$ cat config.mk
export PLATFORM = ihp-sg13g2
export DESIGN_NAME = pipe_id_ex_nlane_flat
export DESIGN_NICKNAME = d
export VERILOG_FILES = /design/src/rtl/pipe_id_ex_nlane_if.sv /design/src/rtl/pipe_id_ex_nlane.sv /design/src/flat_wrapper.sv
export SDC_FILE = /design/constraint.sdc
export NUM_CORES = 1
export LEC_CHECK = 0
export BUFFER_PORTS_ARGS = -buffer_cell sg13g2_buf_2
export CAP_MARGIN = 10
export CELL_PAD_IN_SITES_DETAIL_PLACEMENT = 2
export CELL_PAD_IN_SITES_GLOBAL_PLACEMENT = 2
export CORE_ASPECT_RATIO = 1.5
export CORE_MARGIN = 17
export CORE_UTILIZATION = 36
export DETAILED_ROUTE_END_ITERATION = 7
export MAX_ROUTING_LAYER = Metal4
export PLACE_DENSITY_LB_ADDON = 0.1
export SKIP_CTS_REPAIR_TIMING = 1
export SLEW_MARGIN = 20
export SYNTH_ARGS = -nofsm -noshare
export SYNTH_HDL_FRONTEND = slang
export SYNTH_SLANG_ARGS = --single-unit
$ cat constraint.sdc
create_clock -name clk -period 3.3 [get_ports clk]
set_clock_uncertainty 0.05 [all_clocks]
set_input_delay 0.33 -clock clk [delete_from_list [all_inputs] [get_ports clk]]
set_output_delay 0.33 -clock clk [all_outputs]
set_load 0.02 [all_outputs]
$ cat src/rtl/pipe_id_ex_nlane_if.sv
// ID/EX bundle handshake interface: ID side in_*, EX side out_*.
// Sideband controls (kill_mask, redirect, flush) travel with the ID side.
interface pipe_id_ex_nlane_if #(
  parameter int LANES = 2,
  parameter int PAY_W = 118
);
  logic [LANES-1:0]       in_valid;
  logic [LANES*PAY_W-1:0] in_pay;
  logic                   in_ready;
  logic [LANES-1:0]       kill_mask;
  logic [1:0]             redirect;
  logic                   flush;
  logic [LANES-1:0]       out_valid;
  logic [LANES*PAY_W-1:0] out_pay;
  logic                   out_ready;
  logic [1:0]             occ;

  modport master (
    output in_valid, in_pay, kill_mask,
    output redirect, flush, out_ready,
    input  in_ready, out_valid, out_pay, occ
  );

  modport slave (
    input  in_valid, in_pay, kill_mask,
    input  redirect, flush, out_ready,
    output in_ready, out_valid, out_pay, occ
  );
endinterface

$ cat src/rtl/pipe_id_ex_nlane.sv
// N-lane ID/EX pipeline register with ready/valid handshake.
// Optional macro ID_EX_SKID_EN adds a 2-entry skid with registered in_ready.
module pipe_id_ex_nlane #(
  parameter int LANES        = 2,
  parameter int PAY_W        = 118,
  parameter bit ZERO_INVALID = 1'b1
) (
  input logic               clk,
  input logic               rst_n,
  pipe_id_ex_nlane_if.slave bus
);

  localparam int BW = LANES * PAY_W;

  localparam logic [1:0] S_EMPTY = 2'd0;
  localparam logic [1:0] S_ONE   = 2'd1;
  localparam logic [1:0] S_TWO   = 2'd2;

  logic [1:0]       occ_q, occ_d;
  logic [LANES-1:0] main_v_q, main_v_d;
  logic [BW-1:0]    main_p_q, main_p_d;
  logic [LANES-1:0] cap_v;
  logic [BW-1:0]    cap_p;
  logic             push, alloc, pop;

  // Masked lane valids and zeroed payload of the incoming bundle
  always_comb begin
    cap_v = bus.in_valid & ~bus.kill_mask
          & {LANES{bus.redirect == 2'b00}};
    cap_p = '0;
    for (int i = 0; i < LANES; i++) begin
      if (ZERO_INVALID && !cap_v[i])
        cap_p[i*PAY_W +: PAY_W] = '0;
      else
        cap_p[i*PAY_W +: PAY_W] = bus.in_pay[i*PAY_W +: PAY_W];
    end
  end

  assign push  = bus.in_ready & (|bus.in_valid);
  assign alloc = push & (|cap_v);
  assign pop   = bus.out_ready & (|main_v_q);

  assign bus.out_valid = main_v_q;
  assign bus.out_pay   = main_p_q;
  assign bus.occ       = occ_q;

`ifdef ID_EX_SKID_EN

  logic [LANES-1:0] skid_v_q, skid_v_d;
  logic [BW-1:0]    skid_p_q, skid_p_d;
  logic             in_ready_q, in_ready_d;

  assign bus.in_ready = in_ready_q;

  // Occupancy FSM: head in main, overflow in skid
  always_comb begin
    occ_d    = occ_q;
    main_v_d = main_v_q;
    main_p_d = main_p_q;
    skid_v_d = skid_v_q;
    skid_p_d = skid_p_q;
    if (bus.flush) begin
      occ_d    = S_EMPTY;
      main_v_d = '0;
      skid_v_d = '0;
    end else begin
      case (occ_q)
        S_EMPTY: begin
          if (alloc) begin
            main_v_d = cap_v;
            main_p_d = cap_p;
            occ_d    = S_ONE;
          end
        end
        S_ONE: begin
          if (alloc && !pop) begin
            skid_v_d = cap_v;
            skid_p_d = cap_p;
            occ_d    = S_TWO;
          end else if (alloc && pop) begin
            main_v_d = cap_v;
            main_p_d = cap_p;
          end else if (pop) begin
            main_v_d = '0;
            occ_d    = S_EMPTY;
          end
        end
        S_TWO: begin
          if (pop) begin
            main_v_d = skid_v_q;
            main_p_d = skid_p_q;
            skid_v_d = '0;
            occ_d    = S_ONE;
          end
        end
        default: begin
          occ_d    = S_EMPTY;
          main_v_d = '0;
          skid_v_d = '0;
        end
      endcase
    end
    in_ready_d = (occ_d != S_TWO);
  end

  // Skid storage and registered ready
  always_ff @(posedge clk or negedge rst_n) begin
    if (!rst_n) begin
      skid_v_q   <= '0;
      skid_p_q   <= '0;
      in_ready_q <= 1'b1;
    end else begin
      skid_v_q   <= skid_v_d;
      skid_p_q   <= skid_p_d;
      in_ready_q <= in_ready_d;
    end
  end

`else

  assign bus.in_ready = (occ_q == S_EMPTY) | bus.out_ready;

  // Single-entry FSM: refill on pop, drain when idle
  always_comb begin
    occ_d    = occ_q;
    main_v_d = main_v_q;
    main_p_d = main_p_q;
    if (bus.flush) begin
      occ_d    = S_EMPTY;
      main_v_d = '0;
    end else if (alloc) begin
      main_v_d = cap_v;
      main_p_d = cap_p;
      occ_d    = S_ONE;
    end else if (pop) begin
      main_v_d = '0;
      occ_d    = S_EMPTY;
    end
  end

`endif

  // Head entry and occupancy state
  always_ff @(posedge clk or negedge rst_n) begin
    if (!rst_n) begin
      occ_q    <= S_EMPTY;
      main_v_q <= '0;
      main_p_q <= '0;
    end else begin
      occ_q    <= occ_d;
      main_v_q <= main_v_d;
      main_p_q <= main_p_d;
    end
  end

endmodule

$ cat src/flat_wrapper.sv
// flat-port wrapper written by rule: the top's interface ports become plain ports
module pipe_id_ex_nlane_flat 
#(
  parameter int LANES        = 2,
  parameter int PAY_W        = 118,
  parameter bit ZERO_INVALID = 1'b1
)
  (clk, rst_n, bus_in_valid, bus_in_pay, bus_kill_mask, bus_redirect, bus_flush, bus_out_ready, bus_in_ready, bus_out_valid, bus_out_pay, bus_occ);
  pipe_id_ex_nlane_if #(.LANES(LANES), .PAY_W(PAY_W)) bus_i ();
  input logic clk;
  input logic rst_n;
  input wire logic [$bits(bus_i.in_valid)-1:0] bus_in_valid;
  input wire logic [$bits(bus_i.in_pay)-1:0] bus_in_pay;
  input wire logic [$bits(bus_i.kill_mask)-1:0] bus_kill_mask;
  input wire logic [$bits(bus_i.redirect)-1:0] bus_redirect;
  input wire logic [$bits(bus_i.flush)-1:0] bus_flush;
  input wire logic [$bits(bus_i.out_ready)-1:0] bus_out_ready;
  output wire logic [$bits(bus_i.in_ready)-1:0] bus_in_ready;
  output wire logic [$bits(bus_i.out_valid)-1:0] bus_out_valid;
  output wire logic [$bits(bus_i.out_pay)-1:0] bus_out_pay;
  output wire logic [$bits(bus_i.occ)-1:0] bus_occ;
  assign bus_i.in_valid = bus_in_valid;
  assign bus_i.in_pay = bus_in_pay;
  assign bus_i.kill_mask = bus_kill_mask;
  assign bus_i.redirect = bus_redirect;
  assign bus_i.flush = bus_flush;
  assign bus_i.out_ready = bus_out_ready;
  assign bus_in_ready = bus_i.in_ready;
  assign bus_out_valid = bus_i.out_valid;
  assign bus_out_pay = bus_i.out_pay;
  assign bus_occ = bus_i.occ;
  pipe_id_ex_nlane #(.LANES(LANES), .PAY_W(PAY_W), .ZERO_INVALID(ZERO_INVALID)) u_core (.clk(clk), .rst_n(rst_n), .bus(bus_i));
endmodule
$ cat ihp-sg13g2_excerpts/config.mk
# From ihp-sg13g2/config.mk (excerpt)
# A value set with ?= is a default, which the design's own settings replace.
export DONT_USE_CELLS += \
sg13g2_lgcp_1 \
sg13g2_sighold \
sg13g2_slgcp_1 \
sg13g2_dfrbp_2
export IO_PLACER_V ?= Metal2
export IO_PLACER_H ?= Metal3
export MIN_ROUTING_LAYER    ?= Metal2
export MAX_ROUTING_LAYER    ?= Metal5
$ cat ihp-sg13g2_excerpts/tech.lef
# From ihp-sg13g2/lef/sg13g2_tech.lef (excerpt)
LAYER Metal2
  TYPE ROUTING ;
  DIRECTION VERTICAL ;
  PITCH 0.48 ;
  WIDTH 0.20 ;
END Metal2
LAYER Metal3
  TYPE ROUTING ;
  DIRECTION HORIZONTAL ;
  PITCH 0.42 ;
  WIDTH 0.20 ;
END Metal3
LAYER Metal4
  TYPE ROUTING ;
  DIRECTION VERTICAL ;
  PITCH 0.48 ;
  WIDTH 0.20 ;
END Metal4
LAYER Metal5
  TYPE ROUTING ;
  DIRECTION HORIZONTAL ;
  PITCH 0.42 ;
  WIDTH 0.20 ;
END Metal5
# From ihp-sg13g2/lef/sg13g2_stdcell.lef (excerpt)
SITE CoreSite
  CLASS CORE ;
  SIZE 0.48 BY 3.78 ;
END CoreSite
$ cat ihp-sg13g2_excerpts/setRC.tcl
# From ihp-sg13g2/setRC.tcl (excerpt)
# kohm/um and pF/um, for estimates until the routed wires are extracted.
set_layer_rc -layer Metal2 -resistance 2.53519E-03 -capacitance 1.69121E-04
set_layer_rc -layer Metal3 -resistance 1.54329E-03 -capacitance 1.82832E-04
set_layer_rc -layer Metal4 -resistance 6.31424E-04 -capacitance 1.66454E-04
set_layer_rc -layer Metal5 -resistance 6.84051E-04 -capacitance 8.57431E-05
set_wire_rc -signal -resistance 2.07259E-03 -capacitance 1.73072E-04
set_wire_rc -clock -resistance 2.48603E-03 -capacitance 1.44812E-04
$ cat ihp-sg13g2_excerpts/cells.lib
/* Excerpt of the cell library that the flow read, with its values unchanged. It holds, for a
   selection of cell families, the type with the most instances after synthesis (run 1). Some cells
   of the worst setup path after layout (run 1) are included. Some of that path's arcs have their
   delay table, in full. Where several tables fit an arc's edges, the slowest sets its delay; tables
   that set no delay on this path are left out. Everything else is left out. */
/* ihp-sg13g2/lib/sg13g2_stdcell_typ_1p20V_25C.lib */
library (sg13g2_stdcell_typ_1p20V_25C) {
  delay_model : table_lookup;
  capacitive_load_unit (1,pf);
  leakage_power_unit : "1pW";
  time_unit : "1ns";
  voltage_unit : "1V";
  nom_temperature : 25;
  nom_voltage : 1.2;
  operating_conditions (sg13g2_stdcell_typ_1p20V_25C) {
    process : 1;
    temperature : 25;
    voltage : 1.2;
  }
  lu_table_template (TIMING_DELAY_7x7ds1) {
    variable_1 : input_net_transition;
    variable_2 : total_output_net_capacitance;
  }
  cell (sg13g2_a221oi_1) {
    area : 14.5152;
    pin (Y) {
      direction : "output";
      function : "!((A1*A2)+(B1*B2)+C1)";
      max_capacitance : 0.3;
      timing () {
        related_pin : "B1";
        timing_sense : negative_unate;
        timing_type : combinational;
        when : "(A1 * !A2 * B2 * !C1)";
        cell_rise (TIMING_DELAY_7x7ds1) {
          index_1 ("0.0186, 0.0966, 0.174, 0.3294, 0.6408, 1.263, 2.5074");
          index_2 ("0.001, 0.0234, 0.039, 0.0648, 0.108, 0.18, 0.3");
          values ( \
            "0.0954356, 0.296232, 0.433787, 0.660945, 1.04095, 1.67418, 2.72955", \
            "0.122105, 0.32595, 0.464102, 0.691878, 1.0722, 1.70558, 2.76193", \
            "0.141586, 0.351917, 0.490416, 0.718543, 1.0994, 1.73289, 2.78956", \
            "0.169938, 0.40228, 0.54362, 0.772564, 1.15366, 1.78748, 2.84372", \
            "0.207464, 0.48954, 0.64349, 0.881386, 1.26593, 1.90095, 2.95675", \
            "0.254606, 0.618826, 0.801697, 1.06937, 1.4767, 2.12261, 3.17955", \
            "0.323366, 0.80188, 1.03714, 1.36095, 1.83484, 2.5348, 3.6255" \
          );
        }
      }
    }
    pin (A1) {
      direction : "input";
      capacitance : 0.00296655;
      rise_capacitance : 0.00294125;
      fall_capacitance : 0.00299185;
    }
    pin (A2) {
      direction : "input";
      capacitance : 0.00300247;
      rise_capacitance : 0.00305076;
      fall_capacitance : 0.00295419;
    }
    pin (B1) {
      direction : "input";
      capacitance : 0.00292453;
      rise_capacitance : 0.00291621;
      fall_capacitance : 0.00293285;
    }
    pin (B2) {
      direction : "input";
      capacitance : 0.00302059;
      rise_capacitance : 0.00308525;
      fall_capacitance : 0.00295594;
    }
    pin (C1) {
      direction : "input";
      capacitance : 0.0028559;
      rise_capacitance : 0.00293337;
      fall_capacitance : 0.00277843;
    }
  }
  cell (sg13g2_and2_1) {
    area : 9.072;
    cell_leakage_power : 137.61;
    pin (X) {
      direction : "output";
      function : "(A*B)";
      max_capacitance : 0.3;
    }
    pin (A) {
      direction : "input";
      capacitance : 0.00254256;
      rise_capacitance : 0.00254437;
      fall_capacitance : 0.00254074;
    }
    pin (B) {
      direction : "input";
      capacitance : 0.00253612;
      rise_capacitance : 0.0025895;
      fall_capacitance : 0.00248274;
    }
  }
  cell (sg13g2_dfrbpq_1) {
    area : 48.9888;
    cell_leakage_power : 510.516;
    pin (Q) {
      direction : "output";
      function : "IQ";
      max_capacitance : 0.3;
    }
    pin (CLK) {
      direction : "input";
      capacitance : 0.00276968;
      rise_capacitance : 0.00296935;
      fall_capacitance : 0.00253673;
    }
    pin (D) {
      direction : "input";
      capacitance : 0.00141962;
      rise_capacitance : 0.00140953;
      fall_capacitance : 0.00142972;
    }
    pin (RESET_B) {
      direction : "input";
      capacitance : 0.00508666;
      rise_capacitance : 0.00509659;
      fall_capacitance : 0.00507838;
    }
    ff (IQ,IQN) {
      clear : "RESET_B'";
      clocked_on : "CLK";
      next_state : "D";
    }
  }
  cell (sg13g2_mux2_1) {
    area : 18.144;
    cell_leakage_power : 246.339;
    pin (X) {
      direction : "output";
      function : "(!S*A0)+(S*A1)";
      max_capacitance : 0.3;
    }
    pin (A0) {
      direction : "input";
      capacitance : 0.00278055;
      rise_capacitance : 0.00282301;
      fall_capacitance : 0.00273808;
    }
    pin (A1) {
      direction : "input";
      capacitance : 0.00288461;
      rise_capacitance : 0.0029269;
      fall_capacitance : 0.00284232;
    }
    pin (S) {
      direction : "input";
      capacitance : 0.00505031;
      rise_capacitance : 0.00509659;
      fall_capacitance : 0.00500403;
    }
  }
  cell (sg13g2_nand2b_1) {
    area : 9.072;
    pin (Y) {
      direction : "output";
      function : "!(!A_N*B)";
      max_capacitance : 0.3;
      timing () {
        related_pin : "A_N";
        timing_sense : positive_unate;
        timing_type : combinational;
        cell_fall (TIMING_DELAY_7x7ds1) {
          index_1 ("0.0186, 0.0966, 0.174, 0.3294, 0.6408, 1.263, 2.5074");
          index_2 ("0.001, 0.0234, 0.039, 0.0648, 0.108, 0.18, 0.3");
          values ( \
            "0.0626503, 0.158686, 0.222765, 0.32854, 0.505194, 0.799829, 1.29049", \
            "0.0948581, 0.191487, 0.25572, 0.361616, 0.538731, 0.83314, 1.32399", \
            "0.11484, 0.211766, 0.276001, 0.381948, 0.558875, 0.853438, 1.34449", \
            "0.142651, 0.240671, 0.305152, 0.411212, 0.588038, 0.882696, 1.37386", \
            "0.179495, 0.280579, 0.34457, 0.450354, 0.627321, 0.922105, 1.41301", \
            "0.224471, 0.333789, 0.397423, 0.502937, 0.67897, 0.973889, 1.46451", \
            "0.27708, 0.403655, 0.467955, 0.573956, 0.750569, 1.04411, 1.53455" \
          );
        }
      }
    }
    pin (A_N) {
      direction : "input";
      capacitance : 0.00224218;
      rise_capacitance : 0.0022721;
      fall_capacitance : 0.00221226;
    }
    pin (B) {
      direction : "input";
      capacitance : 0.00302537;
      rise_capacitance : 0.00314371;
      fall_capacitance : 0.00290704;
    }
  }
}
# Cells and area after synthesis (run 1), for the excerpt's cell types
[synth_cells_by_type]
columns = ["lib_cell", "n", "area_um2"]
rows = [
  ["dfrbpq_1", 239, 11708.3],
  ["mux2_1", 236, 4282.0],
  ["and2_1", 236, 2141.0],
  ["nand2b_1", 4, 36.3],
  ["a221oi_1", 1, 14.5],
  ["types not in the excerpt (14)", 72, 1010.6],
  ["all cells", 788, 19192.7],
]

# Cell delays on the worst setup path of the routed design (run 1)
# Extracted parasitics: loads include the wires, and delays are computed at the effective capacitance, not at the whole load.
[layout_launch]
path_kind = "input-to-reg"
input_arrival_ns = 0.3300
[layout_path_arcs]
columns = ["lib_cell", "arc", "edge_in_out", "wire_delay_in_ns", "input_slew_ns", "fanout", "load_cap_pF", "arc_delay_ns"]
rows = [
  ["buf_2", "A -> X", "fall -> fall", 0.0001, 0.0002, 1, 0.0037, 0.0560],
  ["nand2b_1", "A_N -> Y", "fall -> fall", 0.0000, 0.0188, 2, 0.0088, 0.0963],
  ["a221oi_1", "B1 -> Y", "fall -> rise", 0.0000, 0.0630, 6, 0.0280, 0.3539],
  ["nand2b_2", "B -> Y", "rise -> fall", 0.0006, 0.4012, 8, 0.0543, 0.3028],
  ["buf_2", "A -> X", "fall -> fall", 0.0022, 0.2359, 8, 0.0528, 0.2071],
  ["buf_1", "A -> X", "fall -> fall", 0.0019, 0.0924, 8, 0.0502, 0.1999],
  ["buf_1", "A -> X", "fall -> fall", 0.0006, 0.1599, 8, 0.0539, 0.2272],
  ["mux2_1", "S -> X", "fall -> rise", 0.0005, 0.1717, 1, 0.0036, 0.1771],
]
[layout_path_end]
t_arrival_ns = 1.9563
required_ns = 3.3853
path_slack_ns = 1.4290

==> results.sh, run 1 <==
export IMPL_relSlewSlack_pct=80.9
export IMPL_status="completed"
export IMPL_place_detailed_hpwl_um=44400
export IMPL_syn_inst=788
export IMPL_grt_max_degree=9
export IMPL_start_kind="input port"
export IMPL_worst_setup_path_type="in2reg"
export IMPL_worst_path_max_fanout=8
export IMPL_clkTransAtPathRegs_ns=0.02
export IMPL_finalCritPeriodShare_pct=56.7
export IMPL_antenna_found_initial=0
export IMPL_layout_drive_gt1_share_pct=38.5
export IMPL_clk_latency_ns=0.25
export IMPL_p_leak_nw=1860
export IMPL_cts_buffers=39
export IMPL_cap_violations=0
export IMPL_drtAntennaViolNets=0
export IMPL_clock_sinks=239
export IMPL_path_cells="buf_2 > nand2b_1 > a221oi_1 > nand2b_2 > buf_2 > buf_1 > buf_1 > mux2_1"
export IMPL_synthTopCellsByCount="dfrbpq_1 (239), and2_1 (236), mux2_1 (236), buf_1 (23), buf_8 (12)"
export IMPL_placedCellCount=1333
export IMPL_initial_utilization_pct=36.5
export IMPL_cts_tree="built"
export IMPL_num_antenna_cells=0
export IMPL_first_pass_iters=4
export IMPL_grt_pass1_wl_um=74000
export IMPL_place_gp_congestion=0.770
export IMPL_rsz0062_at_grt="no"
export IMPL_num_vias=7568
export IMPL_drc=0
export IMPL_yosys_most_used_dff="dfrbpq_1"
export IMPL_max_stage_delay_ns=0.35
export IMPL_syn_avg_cell_area_um2=24.4
export IMPL_synth_seq_cells=239
export IMPL_final_net_count=1620
export IMPL_finalSetupTns_ns=0
export IMPL_hold_path_class="in2reg"
export IMPL_synth_nets=1034
export IMPL_io_pins=487
export IMPL_multi_input_area_um2=6600
export IMPL_syn_area_um2=19200
export IMPL_drv_fanout=0
export IMPL_finalHoldViolations=0
export IMPL_die_x_um=223
export IMPL_fp_coreArea_um2=52600
export IMPL_total_power_mw=7.25
export IMPL_grt_pass1_vias=9026
export IMPL_peakVddDrop_mv=5.60
export IMPL_drt_iter0_drc=266
export IMPL_endpoint_kind="flip-flop"
export IMPL_rows=74
export IMPL_die_area_um2=70500
export IMPL_arrival_ns=1.96
export IMPL_rrSetupSlack_ns=1.43
export IMPL_grt_total_usage_pct=13.2
export IMPL_ctsRootBufferMaster="buf_16"
export IMPL_yosys_cell_count_top_type="dfrbpq_1"
export IMPL_timing_fmax_ghz=0.534
export IMPL_fp_dieH_um=317
export IMPL_area_growth_pct=32.5
export IMPL_routed_wl_um=52700
export IMPL_cts_buffer_depth=3
export IMPL_pre_cts_slack_ns=1.10
export IMPL_stdcell_count=1375
export IMPL_worstMarginPinSlew_ns=0.479
export IMPL_finalMaxSlewViolations=0
export IMPL_synth_distinct_cells=19
export IMPL_regArea_um2=11700
export IMPL_synth_top_area_cell="dfrbpq_1"
export IMPL_nFillCells=3205
export IMPL_htree_levels=3
export IMPL_p_per_area_nw_per_um2=285
export IMPL_fin_crit_ns=1.87
export IMPL_synth_seq_area_share_pct=61.0
export IMPL_grt_overflow_total=0
export IMPL_hold_slack_ns=0.164
export IMPL_setup_violations=0
export IMPL_setup_ws_ns=1.43
export IMPL_crit_required_ns=3.39
export IMPL_ys_warn_count=1
export IMPL_critPathSlowestCell="a221oi_1"
export IMPL_synth_area_top_cells="dfrbpq_1 (61%), mux2_1 (22%), and2_1 (11%)"
export IMPL_synth_top_area_share_pct=61.0
export IMPL_via_per_inst=5.50
export IMPL_routedWlPerCell_um=38.3
export IMPL_io_buffers=485
export IMPL_taps=0
==> cell usage in the layout (no fill, tap or decap), drive strengths merged <==
| cell | count |
|---|---|
| dfrbpq | 239 |
| or2 | 1 |
| buf | 642 |
| a21oi | 3 |
| nor2b | 2 |
| o21ai | 1 |
| inv | 2 |
| nand2b | 5 |
| mux2 | 236 |
| nor2 | 3 |
| nand2 | 3 |
| tielo | 1 |
| a221oi | 1 |
| and2 | 236 |
==> final timing paths <==
check | startpoint | to | depth (start not counted)
max | bus_kill_mask[1] | u_core.bus.out_pay[8] | 8
min | bus_flush | u_core.bus.out_valid[1] | 2
max reg2reg | u_core.bus.occ[0] | u_core.bus.out_pay[8] | 6
min reg2reg | u_core.bus.out_pay[152] | u_core.bus.out_pay[152] | 1
max in group asynchronous | rst_n | u_core.bus.out_pay[36] | 5
min in group asynchronous | rst_n | u_core.bus.out_pay[158] | 1
==> metal layers <==
layer	vias up	GRT usage [%]	routed length, um
Metal3	25	17.0	26400
Metal2	3536	21.5	25900
Metal4	0	0.0123	284
Metal1	4007	-	-
Metal5	-	-	0
==> cells by family after synthesis <==
group | after synthesis | synth area share, %
buf+inv | 57 | 4.59
mux | 236 | 22.3
flops | 239 | 61.0
compound gates | 5 | 0.265
other cells | 1 | 0.0378
simple gates | 250 | 11.8
==> worst max-delay path, delay by kind of cell <==
family	cells	cell delay (ns)
buffers and inverters	4	0.70
and+or+nand+nor	2	0.40
AOI/OAI and AO/OA	1	0.35
muxes	1	0.18
==> cell type report <==
type,count,share of cell area (%)
Clock buffer,41,7.31
Clock inverter,1,0.0214
Inverter,1,0.0214
Multi-Input combinational cell,491,25.9
Sequential cell,239,46.0
Tie cell,1,0.0285
Timing Repair Buffer,601,20.6
==> through the flow <==
stage / util (%) / cell area, um2
after detailed placement: 44.8 / 23600
after floorplan: - / 19200
after CTS: 48.3 / 25400
after global placement: 44.8 / 23600
final: 48.3 / 25400
after global routing: 48.3 / 25400
==> state kept, by name (all words and copies together) (netlist names) <==
| register | cells |
|---|---|
| u_core.bus.occ | 1 |
| u_core.bus.out_pay | 236 |
| u_core.bus.out_valid | 2 |
==> power by group <==
group          switching, mW  total [mW]  internal, mW
registers             0.0369        4.11          4.07
clock network          0.877        2.69          1.81
logic                  0.226       0.455         0.228
(Power assumes the default switching activity.)
==> run 2: changes to the inputs <==
--- a/config.mk
+++ b/config.mk
@@ -5,13 +5,14 @@
 export SDC_FILE = /design/constraint.sdc
 export NUM_CORES = 1
 export LEC_CHECK = 0
+export ABC_AREA = 1
 export BUFFER_PORTS_ARGS = -buffer_cell sg13g2_buf_2
 export CAP_MARGIN = 10
 export CELL_PAD_IN_SITES_DETAIL_PLACEMENT = 2
 export CELL_PAD_IN_SITES_GLOBAL_PLACEMENT = 2
 export CORE_ASPECT_RATIO = 1.5
 export CORE_MARGIN = 17
-export CORE_UTILIZATION = 36
+export CORE_UTILIZATION = 31
 export DETAILED_ROUTE_END_ITERATION = 7
 export MAX_ROUTING_LAYER = Metal4
 export PLACE_DENSITY_LB_ADDON = 0.1
==> constraint.sdc (replaced) <==
create_clock -name clk -period 1.9 [get_ports clk]
set_clock_uncertainty 0.05 [all_clocks]
set_input_delay 0.19 -clock clk [delete_from_list [all_inputs] [get_ports clk]]
set_output_delay 0.19 -clock clk [all_outputs]
set_load 0.02 [all_outputs]
==> results.sh, run 2 <==
export IMPL_status="completed"
export IMPL_grt_pass1_vias=12400
export IMPL_p_sw_mw=2.21
export IMPL_grt_total_usage_pct=14.2
export IMPL_worst_setup_path_type="reg2reg"
export IMPL_die_area_um2=86400
export IMPL_yosys_area_share_simple_pct=37.8
export IMPL_ctsRootBufferMaster="buf_16"
export IMPL_cts_buffer_depth=3
export IMPL_pwr_share_comb_pct=7.6
export IMPL_ys_warn_count=1
export IMPL_p_int_mw=10.7
export IMPL_largest_reg_flops=236
export IMPL_synthTopCellsByCount="nand2_1 (478), dfrbpq_1 (239), nand3_1 (239), nor2b_1 (236), buf_1 (50)"
export IMPL_pwr_share_clk_pct=36.8
export IMPL_clk_latency_ns=0.26
export IMPL_layout_drive_gt1_share_pct=28.2
export IMPL_synth_distinct_cells=18
export IMPL_drt_iter0_drc=337
export IMPL_finalMaxSlewViolations=0
export IMPL_fp_dieH_um=352
export IMPL_min_path_cells=4
export IMPL_synth_nets=1565
export IMPL_post_route_util_pct=41.6
export IMPL_grt_overflow_total=0
export IMPL_p_leak_nw=2530
export IMPL_final_net_count=2194
export IMPL_synth_compound_area_share_pct=0.157
export IMPL_finalCritPeriodShare_pct=75.7
export IMPL_die_x_um=246
export IMPL_pre_cts_slack_ns=0.303
export IMPL_fin_crit_ns=1.44
export IMPL_syn_avg_cell_area_um2=15.8
export IMPL_final_cell_mix="buf_2 (496), nand2_1 (478), nand3_1 (239), dfrbpq_1 (239), nor2b_1 (236)"
export IMPL_cts_buffers=39
export IMPL_worstMarginPinSlew_ns=0.258
export IMPL_yosys_cell_count_top_type="nand2_1"
export IMPL_place_detailed_hpwl_um=56000
export IMPL_placedCellCount=1907
export IMPL_drc=0
export IMPL_synth_seq_area_share_pct=56.1
export IMPL_hold_path_class="in2reg"
export IMPL_crit_required_ns=2.00
export IMPL_setup_ws_ns=0.461
export IMPL_rsz0062_at_grt="no"
export IMPL_sequentialPowerShare_pct=55.6
export IMPL_yosys_most_used_dff="dfrbpq_1"
export IMPL_initial_utilization_pct=31.5
export IMPL_synth_top_area_share_pct=56.1
export IMPL_rows=83
export IMPL_first_pass_iters=4
export IMPL_synth_area_top_cells="dfrbpq_1 (56%), nand2_1 (17%), nand3_1 (10%)"
export IMPL_drtAntennaViolNets=0
export IMPL_syn_inst=1319
export IMPL_synth_comb_area_leader="simple AND/OR/NAND/NOR gates"
export IMPL_htree_levels=3
export IMPL_worst_path_max_fanout=8
export IMPL_arrival_ns=1.54
export IMPL_setup_violations=0
export IMPL_clkTransAtPathRegs_ns=0.03
export IMPL_synth_seq_cells=239
export IMPL_routedWlPerCell_um=34.6
export IMPL_swShare_pct=17.2
export IMPL_cap_violations=0
export IMPL_clock_sinks=239
export IMPL_endpoint_kind="flip-flop"
export IMPL_num_vias=10600
export IMPL_final_common_cell="buf_2"
export IMPL_yosys_area_share_xor_xnor_pct=0
export IMPL_routed_wl_um=67400
export IMPL_worstRegToRegCells=7
export IMPL_area_growth_pct=32.1
export IMPL_p_per_area_nw_per_um2=467
export IMPL_via_per_inst=5.43
export IMPL_muxShareOfSynthArea_pct=0
export IMPL_place_gp_congestion=0.760
export IMPL_finalHoldViolations=0
export IMPL_peakVddDrop_mv=15.4
export IMPL_fp_coreArea_um2=66300
export IMPL_io_buffers=485
export IMPL_finalSetupTns_ns=0
export IMPL_num_antenna_cells=0
export IMPL_relSlewSlack_pct=89.7
export IMPL_cts_tree="built"
export IMPL_io_pins=487
export IMPL_timing_fmax_ghz=0.695
export IMPL_hold_slack_ns=0.112
export IMPL_antenna_found_initial=0
export IMPL_syn_area_um2=20900
export IMPL_grt_max_degree=9
export IMPL_drv_fanout=0
export IMPL_synth_top_area_cell="dfrbpq_1"
export IMPL_grt_pass1_wl_um=99200
export IMPL_stdcell_count=1949
export IMPL_taps=0
export IMPL_start_kind="flip-flop"
==> run 2: changes by cell type in the layout (fill, tap and decap cells not counted), sizes merged, moves of 2 or more <==
| cell | previous run | this run |
|---|---|---|
| nand3 | 0 | 239 |
| and2 | 236 | 0 |
| inv | 2 | 7 |
| nor2b | 2 | 236 |
| buf | 642 | 735 |
| mux2 | 236 | 0 |
| nand2 | 3 | 481 |
| nand2b | 5 | 1 |
| nand4 | 0 | 2 |
==> run 2: kinds of logic after synthesis <==
| logic type | count (synthesis) |
|---|---|
| simple gates | 964 |
| flops | 239 |
| buf+inv | 112 |
| compound gates | 3 |
| other cells | 1 |
==> run 2: through the flow <==
stage / total power [mW] / instance area [um2]
floorplan: 7.64 / 20900
global placement: 8.18 / 25700
detailed placement: 8.20 / 25700
CTS: 12.9 / 27600
global route: 13.2 / 27600
finish: 12.9 / 27600
==> run 2: routing by layer <==
| metal | vias to the layer above | track usage (%) | wire length, um |
|---|---|---|---|
| Metal5 | - | - | 0 |
| Metal4 | 0 | 0 | 232 |
| Metal3 | 49 | 18.9 | 35600 |
| Metal2 | 4896 | 22.2 | 31600 |
| Metal1 | 5645 | - | - |
==> run 2: critical path: stages, from the launching register on <==
cell and delay [ns]:
dfrbpq_1 0.21, a21oi_1 0.18, nand3_1 0.23, buf_1 0.17
buf_1 0.17, buf_1 0.19, nand2_1 0.07, nand2_1 0.05
==> run 2: power groups by stage <==
stage | Sequential [mW] | Combinational (mW) | Clock [mW]
6_report | 7.15 | 0.980 | 4.74
5_1_grt | 7.16 | 1.07 | 4.99
2_1_floorplan | 7.30 | 0.344 | 0
4_1_cts | 7.15 | 0.995 | 4.79
3_5_place_dp | 7.21 | 0.991 | 0
3_3_place_gp | 7.20 | 0.981 | 0
==> run 2: final cells by class <==
class                      count  area, um2
clock buffer                  41       1860
clock inverter                 1       5.44
fill                        4529      38700
inverter                       6       32.7
multi-input combinational    967       7920
sequential                   239      11700
tie                            1       7.26
timing repair buffer         694       6020
==> run 2: final timing paths <==
kind                                          from                 endpoint  slack, ns
hold / removal                           bus_flush        u_core.bus.occ[0]       0.11
setup / recovery                 u_core.bus.occ[0]   u_core.bus.out_pay[22]       0.46
setup reg to reg                 u_core.bus.occ[0]   u_core.bus.out_pay[22]       0.46
hold reg to reg            u_core.bus.out_pay[126]  u_core.bus.out_pay[126]       0.24
min in group asynchronous                    rst_n   u_core.bus.out_pay[12]       0.19
max in group asynchronous                    rst_n  u_core.bus.out_pay[124]       0.93
